==> src/rtl/rv32i_fetch_stage.sv <==
// RV32I instruction fetch: one outstanding imem request, FIFO_DEPTH-entry buffer, redirect/flush from decode.
// Latency: word returned at edge E appears on iw_out after edge E+1 at the earliest (no bypass path).
// Backpressure: pc_halt_in holds iw_out/pc_out; fetching continues until the buffer is full, then imem_req stays low.
// Optional feature: define RV32I_FETCH_MISALIGN_TRAP_EN to trap misaligned redirects (sticky fault + HALT state).
module rv32i_fetch_stage #(
    parameter logic [31:0] RESET_PC   = 32'h0000_0000,
    parameter int          FIFO_DEPTH = 2
) (
    input  logic        clk,
    input  logic        reset,
    output logic        imem_req,
    output logic [31:0] imem_addr,
    input  logic        imem_rvalid,
    input  logic [31:0] imem_rdata,
    input  logic        jump_en_in,
    input  logic [31:0] jump_addr_in,
    input  logic        pc_halt_in,
    output logic [31:0] iw_out,
    output logic [31:0] pc_out,
    output logic        jump_en_out,
    output logic        misalign_fault
);

    localparam int          PW      = $clog2(FIFO_DEPTH);
    localparam logic [PW:0] DEPTH_C = (PW+1)'(FIFO_DEPTH);
    localparam logic [31:0] NOP     = 32'h0000_0013;

`ifdef RV32I_FETCH_MISALIGN_TRAP_EN
    typedef enum logic [1:0] {IDLE = 2'd0, WAIT = 2'd1, DROP = 2'd2, HALT = 2'd3} state_t;
`else
    typedef enum logic [1:0] {IDLE = 2'd0, WAIT = 2'd1, DROP = 2'd2} state_t;
`endif

    state_t        state;
    state_t        drain_state;
    state_t        jump_state;
    logic [31:0]   fetch_pc;
    logic [31:0]   jump_target;
    logic [31:0]   fifo_iw [FIFO_DEPTH];
    logic [31:0]   fifo_pc [FIFO_DEPTH];
    logic [PW-1:0] wr_ptr;
    logic [PW-1:0] rd_ptr;
    logic [PW:0]   count;
    logic          push;
    logic          pop;

    // Next-state helpers: an unanswered request forces DROP so its late response is discarded
    always_comb begin
        jump_target = jump_addr_in & 32'hFFFF_FFFC;
        if ((state == WAIT || state == DROP) && !imem_rvalid) begin
            drain_state = DROP;
        end else begin
            drain_state = IDLE;
        end
        jump_state = drain_state;
`ifdef RV32I_FETCH_MISALIGN_TRAP_EN
        if ((jump_addr_in[1:0] != 2'b00) || state == HALT) begin
            jump_state = HALT;
        end
`endif
        push = (state == WAIT) && imem_rvalid && !jump_en_in;
        pop  = !pc_halt_in && (count != '0) && !jump_en_in;
    end

    // Buffer storage: written only on an accepted response, tagged with the request address
    always_ff @(posedge clk) begin
        if (!reset && push) begin
            fifo_iw[wr_ptr] <= imem_rdata;
            fifo_pc[wr_ptr] <= imem_addr;
        end
    end

    // Buffer pointers and occupancy; a redirect empties the buffer
    always_ff @(posedge clk) begin
        if (reset || jump_en_in) begin
            wr_ptr <= '0;
            rd_ptr <= '0;
            count  <= '0;
        end else begin
            if (push) wr_ptr <= wr_ptr + 1'b1;
            if (pop)  rd_ptr <= rd_ptr + 1'b1;
            if (push && !pop) begin
                count <= count + 1'b1;
            end else if (!push && pop) begin
                count <= count - 1'b1;
            end
        end
    end

    // Fetch FSM with registered request and decode-facing outputs
    always_ff @(posedge clk) begin
        if (reset) begin
            state       <= drain_state;
            fetch_pc    <= RESET_PC;
            imem_req    <= 1'b0;
            imem_addr   <= 32'h0;
            iw_out      <= NOP;
            pc_out      <= 32'h0;
            jump_en_out <= 1'b0;
        end else begin
            jump_en_out <= jump_en_in;
            imem_req    <= 1'b0;
            if (jump_en_in) begin
                state    <= jump_state;
                fetch_pc <= jump_target;
                iw_out   <= NOP;
            end else begin
                case (state)
                    IDLE: begin
                        if (count < DEPTH_C) begin
                            imem_req  <= 1'b1;
                            imem_addr <= fetch_pc;
                            fetch_pc  <= fetch_pc + 32'd4;
                            state     <= WAIT;
                        end
                    end
                    WAIT: if (imem_rvalid) state <= IDLE;
                    DROP: if (imem_rvalid) state <= IDLE;
`ifdef RV32I_FETCH_MISALIGN_TRAP_EN
                    HALT: state <= HALT;
`endif
                    default: state <= IDLE;
                endcase
                if (pop) begin
                    iw_out <= fifo_iw[rd_ptr];
                    pc_out <= fifo_pc[rd_ptr];
                end else if (!pc_halt_in) begin
                    iw_out <= NOP;
                end
            end
        end
    end

`ifdef RV32I_FETCH_MISALIGN_TRAP_EN
    // Sticky fault: set by a misaligned redirect, cleared only by reset
    always_ff @(posedge clk) begin
        if (reset) begin
            misalign_fault <= 1'b0;
        end else if (jump_en_in && (jump_addr_in[1:0] != 2'b00)) begin
            misalign_fault <= 1'b1;
        end
    end
`else
    assign misalign_fault = 1'b0;
`endif

endmodule

==> config.mk <==
export PLATFORM = asap7
export DESIGN_NAME = rv32i_fetch_stage
export DESIGN_NICKNAME = d
export VERILOG_FILES = /design/src/rtl/rv32i_fetch_stage.sv
export SDC_FILE = /design/constraint.sdc
export NUM_CORES = 1
export LEC_CHECK = 0
export ABC_AREA = 1
export BUFFER_PORTS_ARGS = -buffer_cell BUFx2_ASAP7_75t_R
export CORE_UTILIZATION = 40
export CORNER = TC
export DETAILED_ROUTE_END_ITERATION = 7
export PLACE_DENSITY = 0.61
export SLEW_MARGIN = 20
export SYNTH_ARGS = -nofsm -noshare
export SYNTH_HDL_FRONTEND = slang
export SYNTH_SLANG_ARGS = --single-unit
export TNS_END_PERCENT = 30
==> constraint.sdc <==
# times in ps, capacitances in fF
create_clock -name clk -period 610 [get_ports clk]
set_input_delay 61 -clock clk [delete_from_list [all_inputs] [get_ports clk]]
set_output_delay 61 -clock clk [all_outputs]
set_load 1 [all_outputs]
After elaboration in Yosys (flattened, before gate mapping). Memory sizes are Yosys's and may differ from the RTL's. A register that Yosys moved wholly into a read port is not among the register bits. Index checks and enable logic that the tools add are counted. W data, S select, Z words.

Register bits after elaboration: 104. RAM bits: 128. Input bits: 69. Memories kept: 2.

Add/sub/neg operators: 5. Magnitude comparators: 1. Equal/unequal tests: 5. Multiplexer cells: 18. Bitwise gates (word level): 2. Reduce and logical (&&, ||, !) cells: 29.

Memory list: fifo_iw (depth 2, width 32, rd ports 1, clocked after Yosys merged registers in 1, wr ports 1, RTL line 39) `logic [31:0] fifo_iw [FIFO_DEPTH];`; fifo_pc (depth 2, width 32, rd ports 1, clocked after Yosys merged registers in 1, wr ports 1, RTL line 40) `logic [31:0] fifo_pc [FIFO_DEPTH];`.

Operators by type and width (count): $mux W32 (5); $add A32 B3 Y32 const B (1); $mux W2 (7); $logic_and A1 B1 Y1 (8); $reduce_and A2 Y1 (4); $reduce_bool A2 Y1 (4); $logic_not A1 Y1 (6); $mux W1 (5); $ne A4 B1 Y1 const B (1); $ne A4 B4 Y1 const B (1); $pmux W2 S2 (1); $reduce_or A2 Y1 (2); $reduce_and A3 Y1 (1); $reduce_or A3 Y1 (1); $add A1 B1 Y1 const B (2); $add A2 B1 Y2 const B (1); $eq A2 B1 Y1 const B (1); $eq A2 B2 Y1 const B (1); $logic_not A2 Y1 (1); $logic_or A1 B1 Y1 (2); $lt A2 B2 Y1 const B (1); $ne A2 B1 Y1 const B (1); $not A1 Y1 (2); $sub A2 B1 Y2 const B (1).

Depth between registers and ports, before layout. Gate-level depths: netlist of run 1.

Word-level depth: 7. Gate-level depth with buffers: 9.

Least setup slack after synthesis of run 1. Ideal clock, no wire load.

Kind: flip-flop to flip-flop. Start point: register fetch_pc[2]. End point: register fetch_pc[30]. Library setup time: 21.5 ps. Arrival time: 224.6 ps. Data required time: 588.5 ps. Path slack: 363.9 ps. Cell stages (with the launch flop): 9. Buffers on the path: 0. Period minus slack after synthesis: 246.1 ps. Cells stage by stage: DFFHQNx1 -> NOR2x2 -> NAND2x2 -> NOR2x2 -> NAND2x2 -> NOR2x2 -> NAND2x1 -> AOI21x1 -> AOI21x1.

Longest elaborated chain between the ends: 4.

RTL lines: start: declaration (RTL line 37) `logic [31:0] fetch_pc;`; start signal: assignment (RTL line 105) `fetch_pc <= jump_target;`; start signal: assignment (RTL line 113) `fetch_pc <= fetch_pc + 32'd4;`; $add A32 B3 Y32 (RTL line 113); $mux W32 (RTL line 110) `if (count < DEPTH_C) begin`; $mux W32 (RTL line 108) `case (state)`; $mux W32 (RTL line 103) `if (jump_en_in) begin`.

Every way passes these cells. The select of a mux whose other input is x is not followed. A chain may end at the register's enable or synchronous reset.

Worst setup path in the final report of run 1.
Start point: register count[1]. End point: register pc_out[6], read port of fifo_pc.

Longest elaborated chain between the ends: 4.

RTL lines: start: declaration (RTL line 43) `logic [PW:0] count;`; start signal: assignment (RTL line 83) `count <= count + 1'b1;`; start signal: assignment (RTL line 85) `count <= count - 1'b1;`; $reduce_bool A2 Y1 (RTL line 62) `pop = !pc_halt_in && (count != '0) && !jump_en_in;`; $logic_and A1 B1 Y1 (2 in a row) (RTL line 62); $reduce_and A2 Y1 (no line); end: declaration (RTL line 19) `output logic [31:0] pc_out,`.

Every way passes these cells.

==> flow_summary.json, run 1 <==
{
  "die_area_um2": 514.0,
  "final_cells": 1745,
  "ant_nets": 0,
  "start_util_pct": 40.38,
  "slowest_stage": "AND2x4",
  "hpwl_um": 2359,
  "via_count": 11524,
  "synthCells": 1335,
  "drt_iter0_drc": 213,
  "grt_overflow_total": 0,
  "worst_pin_slew_ps": 204.7,
  "multi_input_area_um2": 80.44,
  "grt_max_degree": 69,
  "antenna_cells": 0,
  "viasPerCell": 6.604,
  "p_leak_nw": 179.1,
  "synth.area.top_cells": "DFFHQNx1 (44%), NOR2x1 (14%), AO21x1 (6.7%)",
  "layout_worst_path_cycle_share_pct": 59.42,
  "clk_latency_ps": 105,
  "switching_share_pct": 24.92,
  "start_kind": "flip-flop",
  "core_um2": 423.3,
  "crit_type": "reg2reg",
  "area_delta_synth_final_pct": 14.28,
  "hold_viol": 0,
  "cts_setup_buffers": 0,
  "yosys_warnings": 1,
  "setup_violations": 0,
  "grt_setup_unrepaired": "no",
  "wirelength_um": 3605,
  "io_pins": 168,
  "skew_ps": 7.576,
  "gp_congestion": 0.5473,
  "cts_sinks": 255,
  "timing.fmax_mhz": 2759,
  "htree_levels": 1,
  "drc": 0,
  "critPathMaxFanout": 64,
  "slew_headroom_pct": 36.04,
  "cts-root-buf": "BUFx4",
  "synth_top_cell_area_share_pct": 43.50,
  "critPathArrivalTime_ps": 457,
  "ctsLongestPathBuffers": 3,
  "num-nets-final": 1639,
  "p_clk_share_pct": 32.3,
  "rows": 76,
  "synth_compound_area_share_pct": 21.48,
  "drv_cap": 0,
  "cts.repair.resized": 0,
  "synth_comb_area_leader": "simple AND/OR/NAND/NOR gates",
  "wl_m3_um": 1653,
  "required_ps": 704,
  "p_total_mw": 1.254,
  "post_dp_cell_area_um2": 179.6,
  "dr.pass1.iters": 4,
  "p_sw_uw": 312.4,
  "die_h_um": 22.67,
  "min_path_type": "in2reg",
  "ys_seq_elements": 255,
  "dieWidth_um": 22.67,
  "placed_cells": 1580,
  "cts_tree": "done",
  "grt_pass1_vias": 10983,
  "slowest_delay_ps": 75,
  "synth-seq-area-share_pct": 43.50,
  "ys.flop_type": "DFFHQNx1",
  "synth_fa_ha_area_share_pct": 0,
  "syn-cell-area_um2": 170.9,
  "clk_pin_slew_ps": 16,
  "wl_per_cell_um": 2.066,
  "drv_slew": 0,
  "m2_length_um": 1559,
  "setup-tns-final_ps": 0,
  "register_area_um2": 74.39,
  "yosysTopAreaCell": "DFFHQNx1",
  "combinationalPowerShare_pct": 16.7,
  "grt.total_usage_pct": 8.452,
  "portBuffers": 160,
  "synth_cell_type_count": 36,
  "ir_drop_mv": 2.525,
  "stdcell_area_um2": 195.3,
  "cts_buffers": 31,
  "cts_hold_buf": 108,
  "yosys.area_share.simple_pct": 25.49,
  "fillerInstances": 2188,
  "crit_chain": "AOI21x1 > AND2x4 > INVx3 > OR3x1 > OA211x2",
  "min_period_ps": 362.5,
  "grt_pass1_wl_um": 5611,
  "dr_wl_m4_um": 270,
  "status": "completed",
  "seq_power_share_pct": 51.0,
  "pwr_density_cell_nw_per_um2": 6419,
  "drive_above_1_share_pct": 38.10,
  "synth-xor-area-share_pct": 0.09383,
  "syn-mean-instance-area_um2": 0.1280,
  "cp-end-kind": "flip-flop",
  "synthArstFlopShare_pct": 0,
  "p_int_uw": 941.3
}
==> metal layers <==
layer	GRT usage [%]	share of wire (%)
M5	2.009	3.4
M3	16.81	46
M4	1.965	7.5
M6	0	0
M7	0	0
M2	20.36	43
==> stage by stage <==
step / setup slack, ps / hold slack, ps / utilization [%]
finish: 247.5 / 9.074 / 46.15
global route: 227.8 / 0.07441 / 46.15
CTS: 245.4 / 2.152 / 46.13
detailed placement: 242.6 / 55.10 / 42.43
global placement: 243.1 / 53.28 / 42.43
floorplan: 363.9 / 51.37 / -
==> cell usage after synthesis (10+ instances only) <==
library cell	count
NOR2x1	283
DFFHQNx1	255
INVx1	151
AO21x1	130
OA21x2	78
AND2x2	63
BUFx2	47
OA211x2	45
NAND2x1	41
OR3x1	39
AO21x2	36
BUFx6f	32
AOI21x1	31
AND3x1	13
OR2x2	10
==> sequential cells by signal, indices dropped and copies added, names as in the netlist, named ones only <==
signal and count:
state 2, jump_en_out 1, fetch_pc 30, pc_out 30
imem_req 1, rd_ptr 1, count 2, fifo_iw 64
iw_out 32, fifo_pc 60, wr_ptr 1, imem_addr 30
==> cells in the final DEF (no fill, tap or decap), types with 36 or more instances in the layout <==
cell	Yosys	final
INVx1	151	150
BUFx2	47	282
OA21x2	78	78
NOR2x1	283	283
OR3x1	39	39
AND2x2	63	63
DFFHQNx1	255	253
AO21x2	36	36
AO21x1	130	130
NAND2x1	41	41
OA211x2	45	45
==> layout make-up <==
cell class | count | area share, %
Tap cell | 152 | 2.269
Tie cell | 5 | 0.1120
Multi-Input combinational cell | 835 | 41.18
Inverter | 159 | 3.650
Timing Repair Buffer | 283 | 10.73
Sequential cell | 255 | 38.08
Clock buffer | 55 | 3.941
Clock inverter | 1 | 0.03732
==> worst paths after layout <==
path / from / endpoint / slack (ps) / cells after the start
setup / recovery: count[1]$_SDFFE_PP0P_ / pc_out[6]$_SDFFE_PP0P_ / 248 / 5
hold / removal: jump_addr_in[8] / fetch_pc[8]$_SDFFE_PP0P_ / 9 / 4
setup reg to reg: count[1]$_SDFFE_PP0P_ / pc_out[6]$_SDFFE_PP0P_ / 248 / 5
hold reg to reg: imem_addr[18]$_SDFFE_PP0P_ / imem_addr[18]$_SDFFE_PP0P_ / 54 / 1
==> power by group through the flow <==
stage	sequential, mW	combinational (mW)	clock, mW
finish	0.640	0.209	0.405
global route	0.642	0.222	0.430
CTS	0.640	0.210	0.412
detailed placement	0.656	0.197	0
global placement	0.655	0.196	0
floorplan	0.653	0.171	0
==> worst max-delay path: cells and delay by family, from the launching register on <==
family	cells	cell delay, ps
AOI/OAI and AO/OA	2	71
buffers and inverters	1	69
and+or+nand+nor	2	120
DFF	1	74
==> cells by family after synthesis <==
kind of cell    after synthesis
compound gates              356
xor+xnor                      1
buf+inv                     244
flops                       255
other cells                   1
simple gates                478
Power figures use the tool's default switching activity.
==> run 2, diff against run 1 <==
==> constraint.sdc (replaced) <==
# times in ps, capacitances in fF
create_clock -name clk -period 370 [get_ports clk]
set_input_delay 37 -clock clk [delete_from_list [all_inputs] [get_ports clk]]
set_output_delay 37 -clock clk [all_outputs]
set_load 1 [all_outputs]
==> flow_summary.json, run 2 (synthesis results as in run 1) <==
{
  "cts_tree": "done",
  "io_pins": 168,
  "stdcell_area_um2": 205.3,
  "top_register": "fifo_iw",
  "post_dp_cell_area_um2": 180.5,
  "skew_ps": 8.438,
  "worstSetupStartpoint": "state[0]$_SDFFCE_PP0P_",
  "htree_levels": 1,
  "min_period_ps": 341.7,
  "drc": 0,
  "hpwl_um": 2396,
  "p_int_mw": 1.580,
  "setup-tns-final_ps": 0,
  "slew_headroom_pct": 42.42,
  "rr_worst_depth": 7,
  "cts-root-buf": "BUFx4",
  "setup_violations": 0,
  "p_leak_nw": 191.9,
  "final_common_cell": "BUFx2",
  "reg.largest.list": "fifo_iw x64, fifo_pc x60, iw_out x32",
  "clk_pin_slew_ps": 16,
  "rows": 76,
  "fillerInstances": 2180,
  "die_h_um": 22.67,
  "seq_power_share_pct": 50.1,
  "start_util_pct": 40.38,
  "gp_congestion": 0.5489,
  "grt_overflow_total": 0,
  "wirelength_um": 3693,
  "final_cell_mix": "BUFx2 (400), NOR2x1 (283), DFFHQNx1 (253), INVx1 (150), AO21x1 (130)",
  "area_delta_synth_final_pct": 20.11,
  "min_path_type": "in2reg",
  "cts_setup_buffers": 0,
  "ant_nets": 0,
  "pwr_density_cell_nw_per_um2": 10260,
  "portBuffers": 160,
  "viasPerCell": 6.383,
  "core_um2": 423.3,
  "crit_chain": "INVx2 > AND3x4 > AND3x1 > BUFx10 > BUFx24 > NOR2x1 > AO21x2",
  "status": "completed",
  "timing.fmax_mhz": 2927,
  "clk_latency_ps": 104,
  "crit_type": "reg2reg",
  "critPathMaxFanout": 72,
  "hold_viol": 0,
  "required_ps": 467,
  "cp-end-kind": "flip-flop",
  "combinationalPowerShare_pct": 18.4,
  "start_kind": "flip-flop",
  "largest_reg_flops": 64,
  "r2r_setup_slack_ps": 28,
  "cts_buffers": 31,
  "worst-path-stages": 7,
  "p_sw_uw": 525.7,
  "slowest_stage": "DFFHQNx1",
  "num-nets-final": 1769,
  "grt_pass1_vias": 11225,
  "worst_pin_slew_ps": 184.3,
  "ctsLongestPathBuffers": 3,
  "dieWidth_um": 22.67,
  "grt_setup_unrepaired": "no",
  "crit_buf_inv": 3,
  "wl_per_cell_um": 1.974,
  "slowest_delay_ps": 61,
  "r2r-end": "fifo_pc[1][3]$_DFFE_PP_",
  "drv_slew": 0,
  "path_delay_family": "buffers and inverters",
  "grt_pass1_wl_um": 5741,
  "drt_iter0_drc": 211,
  "antenna_cells": 0,
  "grt_max_degree": 103,
  "cts_sinks": 255,
  "via_count": 11943,
  "endpoint": "fifo_pc[1][3]$_DFFE_PP_",
  "p_clk_share_pct": 31.5,
  "grt.total_usage_pct": 8.604,
  "ir_drop_mv": 3.558,
  "critPathArrivalTime_ps": 439,
  "dr.pass1.iters": 4,
  "r2r_start": "state[0]$_SDFFCE_PP0P_",
  "die_area_um2": 514.0,
  "layout_worst_path_cycle_share_pct": 92.34,
  "drv_cap": 0,
  "drive_above_1_share_pct": 42.64,
  "switching_share_pct": 24.96
}
run 2: changes by cell type in the layout (fill, tap and decap cells not counted), sizes merged:
cell | before | now
BUF | 338 | 464
run 2: repair_timing:
item | in CTS | in global routing
hold endpoints to repair | 104 | 15
resized for setup | 0 | 0
hold buffers | 216 | 15
run 2: cell type report:
class	count	area [um^2]	share of cell area, %
Clock inverter	1	0.07290	0.03551
Sequential cell	255	74.39	36.23
Multi-Input combinational cell	835	80.44	39.18
Inverter	159	7.130	3.473
Tap cell	152	4.432	2.159
Timing Repair Buffer	413	31.13	15.16
Tie cell	5	0.2187	0.1065
Clock buffer	51	7.494	3.650
run 2: power by group through the flow:
| stage | registers, mW | clock network (mW) | logic, mW |
|---|---|---|---|
| floorplan | 1.08 | 0 | 0.282 |
| global placement | 1.08 | 0 | 0.323 |
| detailed placement | 1.08 | 0 | 0.325 |
| CTS | 1.06 | 0.675 | 0.385 |
| global route | 1.06 | 0.705 | 0.411 |
| finish | 1.05 | 0.663 | 0.388 |
run 2: worst min-delay path by stage:
stage | from | endpoint | depth (start not counted)
6_report | jump_addr_in[13] | fetch_pc[13]$_SDFFE_PP0P_ | 6
3_3_place_gp | imem_addr[18]$_SDFFE_PP0P_ | imem_addr[18]$_SDFFE_PP0P_ | 1
3_5_place_dp | imem_addr[18]$_SDFFE_PP0P_ | imem_addr[18]$_SDFFE_PP0P_ | 1
2_1_floorplan | jump_addr_in[5] | fetch_pc[5]$_SDFFE_PP0P_ | 1
5_1_grt | imem_rvalid | state[1]$_DFFE_PP_ | 5
4_1_cts | jump_addr_in[13] | fetch_pc[13]$_SDFFE_PP0P_ | 6
run 2: per-stage QoR:
step           worst slack [ps]  hold WS [ps]  utilization (%)  power, mW  std cells
6_report                  28.33         6.863            48.50      2.106       1871
5_1_grt                   27.59       0.03519            48.50      2.176       1871
4_1_cts                   51.60        0.3186            48.14      2.115       1855
3_5_place_dp              69.40         55.45            42.63      1.406       1587
3_3_place_gp              74.15         53.32            42.63      1.404       1587
2_1_floorplan             123.9         43.63                -      1.357       1339
run 2: worst register-to-register path: stages, from the launching register on:
cell and delay (ps):
DFFHQNx1 61, INVx2 19, AND3x4 31, AND3x1 33
BUFx10 35, BUFx24 50, NOR2x1 77, AO21x2 30
run 2: per-layer routing:
metal  vias up  part of all wire [%]  track usage (%)  routed length (um)
M6           0                     0                0                   0
M5           0                   3.2            1.977                 120
M1        5004                     -                -                   -
M2        6308                    44            20.93                1607
M3         503                    46            17.05                1701
M7           -                     0                0                   0
M4         128                   7.1            1.919                 263
==> run 3, diff against run 2 <==
--- a/config.mk
+++ b/config.mk
@@ -7,10 +7,12 @@
 export LEC_CHECK = 0
 export ABC_AREA = 1
 export BUFFER_PORTS_ARGS = -buffer_cell BUFx2_ASAP7_75t_R
+export CORE_MARGIN = 0.5
 export CORE_UTILIZATION = 40
 export CORNER = TC
 export DETAILED_ROUTE_END_ITERATION = 7
 export PLACE_DENSITY = 0.61
+export REMOVE_ABC_BUFFERS = 1
 export SLEW_MARGIN = 20
 export SYNTH_ARGS = -nofsm -noshare
 export SYNTH_HDL_FRONTEND = slang
==> flow_summary.json, run 3 (synthesis results as in run 1) <==
{
  "grt_pass1_wl_um": 5621,
  "min_period_ps": 332.5,
  "final_common_cell": "BUFx2",
  "worst-path-stages": 5,
  "num-nets-final": 1782,
  "whs_path_depth": 6,
  "status": "completed",
  "rows": 76,
  "dr.pass1.iters": 4,
  "rr_worst_depth": 5,
  "ctsLongestPathBuffers": 3,
  "critPathMaxFanout": 45,
  "drt_iter0_drc": 213,
  "skew_ps": 8.009,
  "ir_drop_mv": 3.190,
  "die_area_um2": 469.6,
  "reg.largest.list": "fifo_iw x64, fifo_pc x60, iw_out x32",
  "io_pins": 168,
  "hold_viol": 0,
  "cts.repair.resized": 0,
  "timing.fmax_mhz": 3008,
  "crit_chain": "AOI21x1 > AND2x4 > INVx3 > OR3x1 > OA211x2",
  "crit_type": "reg2reg",
  "grt_max_degree": 105,
  "slew_headroom_pct": 48.64,
  "setup_violations": 0,
  "cts_buffers": 31,
  "grt_pass1_vias": 11262,
  "layout_worst_path_cycle_share_pct": 89.86,
  "cts_sinks": 255,
  "grt.total_usage_pct": 9.033,
  "via_count": 12169,
  "area_delta_synth_final_pct": 20.71,
  "viasPerCell": 6.449,
  "worst_pin_slew_ps": 164.4,
  "cts_tree": "done",
  "htree_levels": 1,
  "min_path_type": "in2reg",
  "ant_nets": 0,
  "cp-end-kind": "flip-flop",
  "cts-root-buf": "BUFx4",
  "pwr_density_cell_nw_per_um2": 10330,
  "r2r-end": "pc_out[3]$_SDFFE_PP0P_",
  "r2r_start": "count[1]$_SDFFE_PP0P_",
  "crit_buf_inv": 1,
  "dp_slack_ps": 43.69,
  "p_total_mw": 2.132,
  "clk_latency_ps": 105,
  "drv_slew": 0,
  "drc": 0,
  "start_kind": "flip-flop",
  "cts_setup_buffers": 0,
  "final_cells": 1887,
  "cts_hold_buf": 213,
  "whs_endpoint": "fetch_pc[30]$_SDFFE_PP0P_",
  "start_util_pct": 40.38,
  "drive_above_1_share_pct": 43.17,
  "top_register": "fifo_iw",
  "hpwl_um": 2275,
  "largest_reg_flops": 64,
  "grt_setup_unrepaired": "no",
  "slowest_delay_ps": 73,
  "r2r_setup_slack_ps": 38,
  "placed_cells": 1585,
  "wirelength_um": 3611,
  "antenna_cells": 0,
  "gp_congestion": 0.5471,
  "portBuffers": 160,
  "wl_per_cell_um": 1.914,
  "required_ps": 463,
  "timing.final.ws_setup_ps": 37.51,
  "core_um2": 423.3,
  "final_cell_mix": "BUFx2 (418), NOR2x1 (283), DFFHQNx1 (253), INVx1 (150), AO21x1 (130)",
  "whs_ps": 7.155,
  "drv_cap": 0,
  "min-delay-start": "jump_addr_in[30]",
  "slowest_stage": "DFFHQNx1",
  "clk_pin_slew_ps": 17,
  "fillerInstances": 2220,
  "die_h_um": 21.67,
  "critPathArrivalTime_ps": 426,
  "grt_overflow_total": 0,
  "p_leak_nw": 191.7,
  "dieWidth_um": 21.67,
  "path_delay_family": "simple AND/OR/NAND/NOR gates"
}
## run 3: area by class of cell
type                            count  area [um^2]  area share (%)
Inverter                          159        7.130           3.456
Clock inverter                      1      0.07290         0.03533
Timing Repair Buffer              426        31.74           15.38
Clock buffer                       54        7.902           3.830
Tap cell                          152        4.432           2.148
Multi-Input combinational cell    835        80.44           38.99
Sequential cell                   255        74.39           36.05
Tie cell                            5       0.2187          0.1060
## run 3: worst max-delay path by stage
stage                                from                       to  slack [ps]
global placement    count[1]$_SDFFE_PP0P_  pc_out[27]$_SDFFE_PP0P_          42
detailed placement  count[1]$_SDFFE_PP0P_  pc_out[21]$_SDFFE_PP0P_          44
floorplan                      jump_en_in  fifo_iw[0][0]$_DFFE_PP_        -257
CTS                 count[1]$_SDFFE_PP0P_   pc_out[7]$_SDFFE_PP0P_          37
finish              count[1]$_SDFFE_PP0P_   pc_out[3]$_SDFFE_PP0P_          38
global route        count[1]$_SDFFE_PP0P_   pc_out[8]$_SDFFE_PP0P_          25
## run 3: layer usage
metal / wire length [um] / vias to the layer above / GRT usage, %
M6: 0 / 0 / 0
M5: 86 / 0 / 1.761
M1: - / 5033 / -
M7: 0 / - / 0
M4: 251 / 134 / 2.150
M2: 1499 / 6498 / 21.07
M3: 1774 / 504 / 18.84
## run 3: power breakdown
| group | switching [mW] | internal (mW) |
|---|---|---|
| clock | 0.298 | 0.392 |
| sequential | 0.0760 | 0.978 |
| combinational | 0.157 | 0.230 |
## run 3: through the flow
| step | utilization [%] | area (um^2) | TNS (ps) |
|---|---|---|---|
| floorplan | - | 162.1 | -33643 |
| CTS | 48.16 | 203.8 | 0 |
| global route | 48.74 | 206.3 | 0 |
| detailed placement | 42.60 | 180.3 | 0 |
| global placement | 42.60 | 180.3 | 0 |
| finish | 48.74 | 206.3 | 0 |
## run 3: worst min-delay path, delay by kind of cell
family	cells	cell delay, ps
AOI/OAI and AO/OA	3	39
buffers and inverters	3	49
